### src/rtl/lz77_pkg.sv
// Shared types and constants for the LZ77 encoder job path.
package lz77_pkg;

  localparam int unsigned STR_LEN  = 8192;
  localparam logic [7:0]  END_CHAR = 8'h24;
  localparam int unsigned OFF_W    = 5;
  localparam int unsigned LEN_W    = 5;
  localparam int unsigned CHAR_W   = 8;
  localparam int unsigned CH_W     = 2;

  typedef enum logic [2:0] {
    IDLE,
    CLR,
    LOAD,
    RUN,
    DRAIN,
    DONE
  } state_t;

  typedef struct packed {
    logic [CH_W-1:0]   ch;
    logic [OFF_W-1:0]  offset;
    logic [LEN_W-1:0]  len;
    logic [CHAR_W-1:0] char_nxt;
    logic              last;
  } triple_t;

endpackage

### src/rtl/lz77_trip_fifo.sv
// Synchronous triple FIFO; a push into a full FIFO succeeds when a pop happens in the same cycle.
module lz77_trip_fifo
  import lz77_pkg::*;
#(
  parameter int unsigned DEPTH = 4
) (
  input  logic    clk,
  input  logic    reset,
  input  logic    push,
  input  logic    pop,
  input  triple_t din,
  output logic    full,
  output logic    empty,
  output triple_t dout
);

  localparam int unsigned PW = $clog2(DEPTH);

  triple_t       mem [DEPTH];
  logic [PW-1:0] wr_ptr;
  logic [PW-1:0] rd_ptr;
  logic [PW:0]   count;
  logic          do_push;
  logic          do_pop;

  assign empty   = (count == '0);
  assign full    = (count == (PW+1)'(DEPTH));
  assign do_pop  = pop & ~empty;
  assign do_push = push & (~full | do_pop);
  assign dout    = mem[rd_ptr];

  always_ff @(posedge clk) begin
    if (do_push) mem[wr_ptr] <= din;
  end

  always_ff @(posedge clk or posedge reset) begin
    if (reset) begin
      wr_ptr <= '0;
      rd_ptr <= '0;
      count  <= '0;
    end else begin
      if (do_push) wr_ptr <= wr_ptr + 1'b1;
      if (do_pop)  rd_ptr <= rd_ptr + 1'b1;
      case ({do_push, do_pop})
        2'b10:   count <= count + 1'b1;
        2'b01:   count <= count - 1'b1;
        default: count <= count;
      endcase
    end
  end

endmodule

### src/rtl/lz77_job_scheduler.sv
// Round-robin scheduler sharing one LZ77 encoder between NCH requesters:
// loads STR_LEN characters per job, then forwards tagged triples through a FIFO.
module lz77_job_scheduler #(
  parameter int unsigned NCH        = 2,
  parameter int unsigned AW         = 16,
  parameter int unsigned FIFO_DEPTH = 4,
  parameter int unsigned STR_LEN    = lz77_pkg::STR_LEN
) (
  input  logic                     clk,
  input  logic                     reset,
  input  logic [NCH-1:0]           req,
  input  logic [NCH*AW-1:0]        req_base,
  output logic [NCH-1:0]           done,
  output logic                     busy,
  output logic [AW-1:0]            mem_addr,
  input  logic [7:0]               mem_rdata,
  output logic                     enc_rst,
  output logic [7:0]               enc_chardata,
  input  logic                     enc_valid,
  input  logic                     enc_finish,
  input  logic [4:0]               enc_offset,
  input  logic [4:0]               enc_match_len,
  input  logic [7:0]               enc_char_nxt,
  output logic                     out_valid,
  input  logic                     out_ready,
  output logic [$clog2(NCH)-1:0]   out_ch,
  output logic [4:0]               out_offset,
  output logic [4:0]               out_len,
  output logic [7:0]               out_char,
  output logic                     out_last,
  output logic                     ovf
);

  import lz77_pkg::*;

  localparam int unsigned CHW = $clog2(NCH);
  localparam int unsigned KW  = $clog2(STR_LEN);

  state_t         state;
  state_t         state_nxt;
  logic [CHW-1:0] rr_q;
  logic [CHW-1:0] ch_q;
  logic [CHW-1:0] grant_ch;
  logic           grant_any;
  logic [KW-1:0]  k_q;
  logic           load_last;

  triple_t        fifo_din;
  triple_t        fifo_dout;
  logic           fifo_push;
  logic           fifo_pop;
  logic           fifo_full;
  logic           fifo_empty;

  // Cyclic search starting just after the last granted requester.
  always_comb begin
    int unsigned    idx;
    logic [CHW-1:0] idx_c;
    grant_any = 1'b0;
    grant_ch  = rr_q;
    idx       = 0;
    idx_c     = '0;
    for (int unsigned i = 1; i <= NCH; i++) begin
      idx = 32'(rr_q) + i;
      if (idx >= NCH) idx = idx - NCH;
      idx_c = CHW'(idx);
      if (!grant_any && req[idx_c]) begin
        grant_any = 1'b1;
        grant_ch  = idx_c;
      end
    end
  end

  assign load_last = (k_q == KW'(STR_LEN - 1));

  always_ff @(posedge clk or posedge reset) begin
    if (reset) state <= IDLE;
    else       state <= state_nxt;
  end

  always_comb begin
    state_nxt = state;
    unique case (state)
      IDLE:    if (grant_any) state_nxt = CLR;
      CLR:     state_nxt = LOAD;
      LOAD:    if (load_last) state_nxt = RUN;
      RUN:     if (enc_finish) state_nxt = DRAIN;
      DRAIN:   if (fifo_empty) state_nxt = DONE;
      DONE:    state_nxt = IDLE;
      default: state_nxt = IDLE;
    endcase
  end

  always_comb begin
    done = '0;
    if (state == DONE) done[ch_q] = 1'b1;
  end

  assign busy         = (state != IDLE);
  assign enc_chardata = (state == LOAD) ? mem_rdata : '0;

  // mem_addr doubles as the latched base: it is base in CLR and base+k+1 in LOAD.
  always_ff @(posedge clk or posedge reset) begin
    if (reset) begin
      rr_q     <= CHW'(NCH - 1);
      ch_q     <= '0;
      mem_addr <= '0;
      k_q      <= '0;
      enc_rst  <= 1'b1;
      ovf      <= 1'b0;
    end else begin
      enc_rst <= (state_nxt == IDLE) || (state_nxt == CLR);
      case (state)
        IDLE: begin
          if (grant_any) begin
            ch_q     <= grant_ch;
            rr_q     <= grant_ch;
            mem_addr <= req_base[grant_ch*AW +: AW];
          end
        end
        CLR: begin
          mem_addr <= mem_addr + 1'b1;
          k_q      <= '0;
        end
        LOAD: begin
          if (!load_last) begin
            mem_addr <= mem_addr + 1'b1;
            k_q      <= k_q + 1'b1;
          end
        end
        RUN: begin
          if (fifo_push && fifo_full && !fifo_pop) ovf <= 1'b1;
        end
        default: ;
      endcase
    end
  end

  assign fifo_push = (state == RUN) && enc_valid;
  assign fifo_pop  = out_ready & ~fifo_empty;

  always_comb begin
    fifo_din          = '0;
    fifo_din.ch       = CH_W'(ch_q);
    fifo_din.offset   = enc_offset;
    fifo_din.len      = enc_match_len;
    fifo_din.char_nxt = enc_char_nxt;
    fifo_din.last     = (enc_char_nxt == END_CHAR);
  end

  lz77_trip_fifo #(
    .DEPTH (FIFO_DEPTH)
  ) u_fifo (
    .clk   (clk),
    .reset (reset),
    .push  (fifo_push),
    .pop   (fifo_pop),
    .din   (fifo_din),
    .full  (fifo_full),
    .empty (fifo_empty),
    .dout  (fifo_dout)
  );

  assign out_valid  = ~fifo_empty;
  assign out_ch     = CHW'(fifo_dout.ch);
  assign out_offset = fifo_dout.offset;
  assign out_len    = fifo_dout.len;
  assign out_char   = fifo_dout.char_nxt;
  assign out_last   = fifo_dout.last;

endmodule
### config.mk
export PLATFORM = asap7
export DESIGN_NAME = lz77_job_scheduler
export DESIGN_NICKNAME = d
export VERILOG_FILES = /design/src/rtl/lz77_pkg.sv /design/src/rtl/lz77_trip_fifo.sv /design/src/rtl/lz77_job_scheduler.sv
export SDC_FILE = /design/constraint.sdc
export NUM_CORES = 1
export LEC_CHECK = 0
export BUFFER_PORTS_ARGS = -buffer_cell BUFx2_ASAP7_75t_R
export CAP_MARGIN = 15
export CELL_PAD_IN_SITES_DETAIL_PLACEMENT = 2
export CELL_PAD_IN_SITES_GLOBAL_PLACEMENT = 2
export CORE_MARGIN = 1
export CORE_UTILIZATION = 41
export CORNER = TC
export DETAILED_ROUTE_END_ITERATION = 16
export MAX_ROUTING_LAYER = M5
export PLACE_DENSITY = 0.86
export SLEW_MARGIN = 10
export SYNTH_ARGS = -nofsm -noshare
export SYNTH_HDL_FRONTEND = slang
export SYNTH_HIERARCHICAL = 1
export SYNTH_MINIMUM_KEEP_SIZE = 0
export SYNTH_SLANG_ARGS = --single-unit
### constraint.sdc
# times in ps, capacitances in fF
create_clock -name clk -period 610 [get_ports clk]
set_input_delay 30.5 -clock clk [delete_from_list [all_inputs] [get_ports clk]]
set_output_delay 30.5 -clock clk [all_outputs]
set_load 0.5 [all_outputs]
==> results of run 1 <==
stage by stage:
step / total power [W] / std cells / setup WS, ps
4_1_cts: 0.001506 / 1061 / 161.3
2_1_floorplan: 0.001139 / 807 / 262.5
3_3_place_gp: 0.001237 / 976 / 164.5
5_1_grt: 0.001558 / 1063 / 140.8
3_5_place_dp: 0.001248 / 976 / 160.5
6_report: 0.001499 / 1063 / 159.7
layer usage:
layer,wire [µm],vias up
M7,0,-
M6,0,0
M5,40,0
M4,164,54
M3,1157,266
M2,914,4102
M1,-,2891
where the power goes:
| part | switching (W) | internal [W] | total [W] |
|---|---|---|---|
| registers | 0.000105 | 0.000421 | 0.000526 |
| logic | 0.000343 | 0.000378 | 0.000721 |
| clock network | 0.000110 | 0.000142 | 0.000252 |
| total | 0.000557 | 0.000942 | 0.00150 |
worst max-delay path by stage:
| stage | end |
|---|---|
| after floorplan | u_fifo/mem[1][10] |
| after global placement | u_fifo/mem[3][7] |
| after detailed placement | u_fifo/mem[3][5] |
| after CTS | u_fifo/mem[3][13] |
| after global routing | u_fifo/mem[3][12] |
| final | u_fifo/mem[3][13] |
placed cells by master (no fill, tap or decap), drive strengths merged:
| cell | instances |
|---|---|
| AND3 | 64 |
| AND4 | 3 |
| XOR2 | 2 |
| OR5 | 6 |
| AO221 | 1 |
| AO21 | 114 |
| OR3 | 24 |
| OR2 | 6 |
| CKINVDC | 1 |
| OAI21 | 15 |
| NAND2 | 79 |
| DFFHQN | 80 |
| AOI221 | 1 |
| OR4 | 9 |
| AND2 | 16 |
| TIEHI | 43 |
| AOI21 | 15 |
| INV | 93 |
| AO22 | 6 |
| AO32 | 6 |
| NOR2 | 34 |
| OA22 | 1 |
| AOI22 | 4 |
| XNOR2 | 4 |
| OA211 | 24 |
| AOI211 | 1 |
| NAND3 | 1 |
| BUF | 194 |
| DFFASRHQN | 43 |
| OAI22 | 3 |
| OA21 | 56 |
area by class of cell:
type | count | area (µm²) | area share [%]
clock inverters | 11 | 1.225 | 1.066
multi-input cells | 495 | 48.57 | 42.27
flip-flops and latches | 123 | 39.63 | 34.49
clock buffers | 21 | 3.966 | 3.451
tie cells | 43 | 1.881 | 1.637
well taps | 114 | 3.324 | 2.893
repair buffers | 173 | 12.67 | 11.03
inverters | 83 | 3.645 | 3.172
flip-flops by register name, indices dropped and copies added (netlist names):
signal,count
ovf,1
enc_rst,1
u_fifo/mem,80
u_fifo/count,3
rr_q,1
state,3
u_fifo/rd_ptr,2
ch_q,1
u_fifo/wr_ptr,2
k_q,13
mem_addr,16
worst register-to-register path: cells and delay by family, from the launching register on:
kind | cells | stage delay, ps
AND/OR/NAND/NOR | 4 | 194
AO/OA/AOI/OAI | 2 | 126
flip-flops | 1 | 96
buffers and inverters | 1 | 17
==> results.md, run 1 <==
* Relative slew slack at between 30% and 40%
* Util after Layout at around half
* Max_cap viols at 0
* Reg2reg start: u_fifo/count[1]
* Hold EP: mem_addr[5]
* Worst skew pair latency at between 80 and 90 ps
* Port Buffer Count at 114
* Hold path depth at 5
* Tcrit/Tclk final at approximately 74%
* Status: finished, final reports clean
* CP max FO at 43
* Vias in the first global route at a little over 7000
* Setup repair after global routing missed its margin: false
* CTS sink count at between 100 and 150
* Synth warnings at 33
* Detailed Route WL at about 2300 µm
* PwrDens at 13040 mW/mm²
* Final nets at around 1000
* Final Max Slew Viols at 0
* Post-CTS Setup Inserts at 0
* Setup Crit Path Kind: reg -> reg
* Routed Antenna Nets at 0
* Leakage power at roughly 90 nW
* Drt first pass iters at 3
* Largest net degree at the start of global routing at 44
* R2r worst-path depth at 7
* I/O pin cnt at roughly 120
* Core Area at roughly 240 µm²
* Setup Skew at 8.681 ps
* Critical path's top delay family: simple AND/OR/NAND/NOR gates
* Syn Inst Count at between 700 and 800
* CTS Hold Bufs at 53
* R2R setup slack at 160 ps
* Mean number of vias per cell at 6.880
* Bufs on Longest Clock Path at 2
* Grt M2 use at ~20%
* Highest clock rate at between 2000 and 2500 MHz
* Worst Setup SP: u_fifo/count[1]
* Hold Violations, Final at 0
* Cell chosen for the clock root: BUFx4
* Global-route wire length before repair at between 3000 and 4000 µm
* Fillcell total at around 1600
* Number of CTS-inserted buffers at 17
* Dpl hpwl at roughly 1500 µm
* DRC violations left at 0
* Final worst path period need at 450.3 ps
* Gp weighted congestion at ~0.59
* CP max stage delay at 96 ps
* Worst EP arrival at between 500 and 600 ps
* N_diodes at 0
* GR M3 Demand/Resource at roughly 19%
* Finished layout cell area at around 110 µm²
* Cell Area, Synth at roughly 98 µm²
* RR Endpoint: u_fifo/mem[3][13]
* WP depth at 7
* Drt wl/cell at roughly 2.1 µm
* HP Start: req_base[5]
* Post-CTS sizing at 0
* Clock transition at path regs at ~15 ps
* CP endpoint kind: register
* Die Wd at 17.48 µm
* Worst EP required at just under 700 ps
* Slew @ Worst Pin at 201.7 ps
* Syn Area/Cell at approximately 0.13 µm²
* GRT Util Overall at 11.95%
* DR iter-0 viols at about 130
* Initial Utilization at 41.35%
* Die height at between 15 and 20 µm
* Total Die Area at around 310 µm²
* Setup violators final at 0
* Hold Crit Class: in -> reg
* Grt M4 use at 3.812%
* Crit path buf inv count at 1
* Share of cells above drive strength 1 at between 30 and 40%
* Worst-path cell chain: AND3x1, INVx1, AND2x2, OR2x6, OA211x2, NAND2x2, AO21x2
* P&R area growth vs syn at 16.91%
* Grt peak-use layer: M2
* Grt total ovfl at 0
* Dpl cell area at about 110 µm²
* Worst hold margin at roughly 2.9 ps
* H-tree levels at 4
* CTS tree: done
* FP Rows at 57
* Worst path slowest cell: DFFASRHQNx1
* Worst setup SP type: register
* Via count at about 7300
* Setup total negative slack at 0 ps
* VDD IR max at 0.003901 V
Note: power is estimated with default switching activity, not from simulation.
==> inputs of run 2 (changes only) <==
--- a/config.mk
+++ b/config.mk
@@ -10,11 +10,11 @@
 export CELL_PAD_IN_SITES_DETAIL_PLACEMENT = 2
 export CELL_PAD_IN_SITES_GLOBAL_PLACEMENT = 2
 export CORE_MARGIN = 1
-export CORE_UTILIZATION = 41
+export CORE_UTILIZATION = 34
 export CORNER = TC
 export DETAILED_ROUTE_END_ITERATION = 16
 export MAX_ROUTING_LAYER = M5
-export PLACE_DENSITY = 0.86
+export PLACE_DENSITY = 0.76
 export SLEW_MARGIN = 10
 export SYNTH_ARGS = -nofsm -noshare
 export SYNTH_HDL_FRONTEND = slang
==> constraint.sdc (replaced) <==
# times in ps, capacitances in fF
create_clock -name clk -period 370 [get_ports clk]
set_input_delay 18.5 -clock clk [delete_from_list [all_inputs] [get_ports clk]]
set_output_delay 18.5 -clock clk [all_outputs]
set_load 0.5 [all_outputs]
==> results.md, run 2 (same netlist as run 1, synthesis figures left out) <==
* Status: finished, final reports clean
* Via count at 7616 (+4.1%)
* Leakage power at 101.6 nW (+13%)
* DR iter-0 viols at 163 (+24%)
* Final Max Slew Viols at 0 (unchanged)
* Routed Antenna Nets at 0 (unchanged)
* Drt wl/cell at 2.074 µm (-3.2%)
* Worst-path cell chain: INVx1, AND3x1, AND2x2, AND2x2, OA211x2, BUFx6f, NOR2x1, AO21x1, BUFx2
* CP max FO at 16 (-63%)
* Setup total negative slack at 0 ps (unchanged)
* Gp weighted congestion at 0.5943 (+0.17%)
* Final nets at 1090 (+8.9%)
* CTS tree: done
* Register with the most flip-flops: u_fifo/mem
* CP endpoint kind: register
* VDD IR max at 0.005267 V (+35%)
* Finished layout cell area at 124.0 µm² (+7.9%)
* Vias in the first global route at 7789 (+8.2%)
* Max_cap viols at 0 (unchanged)
* DRC violations left at 0 (unchanged)
* Total Die Area at 361.1 µm² (+18%)
* Hold Violations, Final at 0 (unchanged)
* Die Wd at 19.00 µm (+8.7%)
* Setup Crit Path Kind: reg -> reg
* Port Buffer Count at 114 (unchanged)
* Setup repair after global routing missed its margin: false
* Final worst path period need at 351.8 ps (-98.58 ps)
* Max FFs per register at 80 (unchanged)
* Clock transition at path regs at 16 ps (about the same)
* GRT Util Overall at 10.66% (-1.3 points)
* Core Area at 283.8 µm² (+19%)
* Post-CTS sizing at 0 (unchanged)
* Most common cell after layout, fill and taps aside: BUFx2
* H-tree levels at 4 (unchanged)
* FP Rows at 62 (+8.8%)
* Hold Crit Class: in -> reg
* R2R setup slack at 18 ps (-141 ps)
* CTS sink count at 123 (unchanged)
* Dpl cell area at 108.3 µm² (+2.5%)
* Highest clock rate at 2843 MHz (+28%)
* Dpl hpwl at 1576 µm (+3.3%)
* Largest net degree at the start of global routing at 41 (-6.8%)
* P&R area growth vs syn at 26.17%
* Worst EP arrival at 430 ps (-87 ps)
* Relative slew slack at 53.10% (+16 points)
* Tcrit/Tclk final at 95.07% (+21 points)
* Die height at 19.00 µm (+8.7%)
* Drt first pass iters at 3 (unchanged)
* Cell chosen for the clock root: BUFx4
* Initial Utilization at 34.63% (-6.7 points)
* Grt total ovfl at 0 (unchanged)
* Setup violators final at 0 (unchanged)
* Worst EP required at 449 ps (-229 ps)
* Worst skew pair latency at 84 ps (about the same)
* Most frequent cells in the layout: BUFx2, INVx1, DFFHQNx1
* Detailed Route WL at 2410 µm (+5.8%)
* Mean number of vias per cell at 6.554 (-4.7%)
* Setup Skew at 5.936 ps (-2.745 ps)
* R2r worst-path depth at 9 (+2)
* Hold path depth at 6 (+1)
* Worst path slowest cell: DFFASRHQNx1
* Bufs on Longest Clock Path at 2 (unchanged)
* Critical Path Most Common Cell: AND2x2
* Global-route wire length before repair at 3844 µm (+6.0%)
* Number of CTS-inserted buffers at 17 (unchanged)
* CP max stage delay at 76 ps (-20 ps)
* Share of cells above drive strength 1 at 43.06% (+5.3 points)
* Slew @ Worst Pin at 150.1 ps (-51.67 ps)
* N_diodes at 0 (unchanged)
* PwrDens at 21610 mW/mm² (+66%)
* I/O pin cnt at 115 (unchanged)
* Largest registers: u_fifo/mem x80, mem_addr x16, k_q x13
* Worst setup SP type: register
[run 2: cell types whose count changed in the layout (fill, tap and decap cells not counted), sizes merged]
cell,before,now
CKINVDC,1,2
INV,93,90
BUF,194,285
[run 2: path summary, 6_finish.rpt]
kind                              startpoint               end
worst max-delay path                state[0]  u_fifo/mem[2][7]
worst min-delay path            req_base[13]      mem_addr[13]
worst max register to register      state[0]  u_fifo/mem[2][7]
worst min register to register        k_q[7]            k_q[7]
max in group asynchronous              reset       mem_addr[8]
min in group asynchronous              reset  u_fifo/wr_ptr[1]
[run 2: worst max-delay path, delay by kind of cell (launching register included)]
kind	cells	cell delay (ps)
simple gates	4	109
buf+inv	3	79
flops	1	76
compound gates	2	71
[run 2: timing repair]
item,CTS,global route
hold buffers,118,1
setup buffers,0,1
endpoints found under the hold margin,117,2
setup endpoints to repair,0,14
[run 2: power breakdown]
part           internal (W)  leakage (nW)  switching (W)
Combinational      0.000701          66.6       0.000621
Sequential         0.000694          25.2       0.000138
Clock              0.000335          9.72       0.000191
Total               0.00173           102       0.000951
[run 2: stage by stage]
stage | total power (W) | util, % | hold slack, ps | setup WS [ps] | instances
6_report | 0.002680 | 43.69 | 3.569 | 18.25 | 1162
5_1_grt | 0.002786 | 43.69 | 0.7156 | 4.437 | 1162
4_1_cts | 0.002694 | 43.63 | 0.05312 | 5.222 | 1160
3_5_place_dp | 0.002102 | 38.17 | 38.83 | 28.09 | 1010
3_3_place_gp | 0.002090 | 38.17 | 38.18 | 32.82 | 1010
2_1_floorplan | 0.001877 | - | 12.08 | 22.54 | 807
[run 2: per-layer routing]
metal | GRT usage [%] | wire length (µm) | vias to the layer above
M7 | - | 0 | -
M2 | 17.57 | 1008 | 4235
M4 | 2.588 | 134 | 59
M5 | 2.108 | 56 | 0
M3 | 17.43 | 1210 | 253
M1 | - | - | 3069
M6 | - | 0 | 0
[run 2: final cells by class]
type,instances,area [µm²]
Fill cell,1899,159.8
Multi-Input combinational cell,495,48.57
Sequential cell,123,39.63
Timing Repair Buffer,262,19.76
Clock buffer,23,5.526
Inverter,83,3.645
Tap cell,124,3.616
Tie cell,43,1.881
Clock inverter,9,1.385
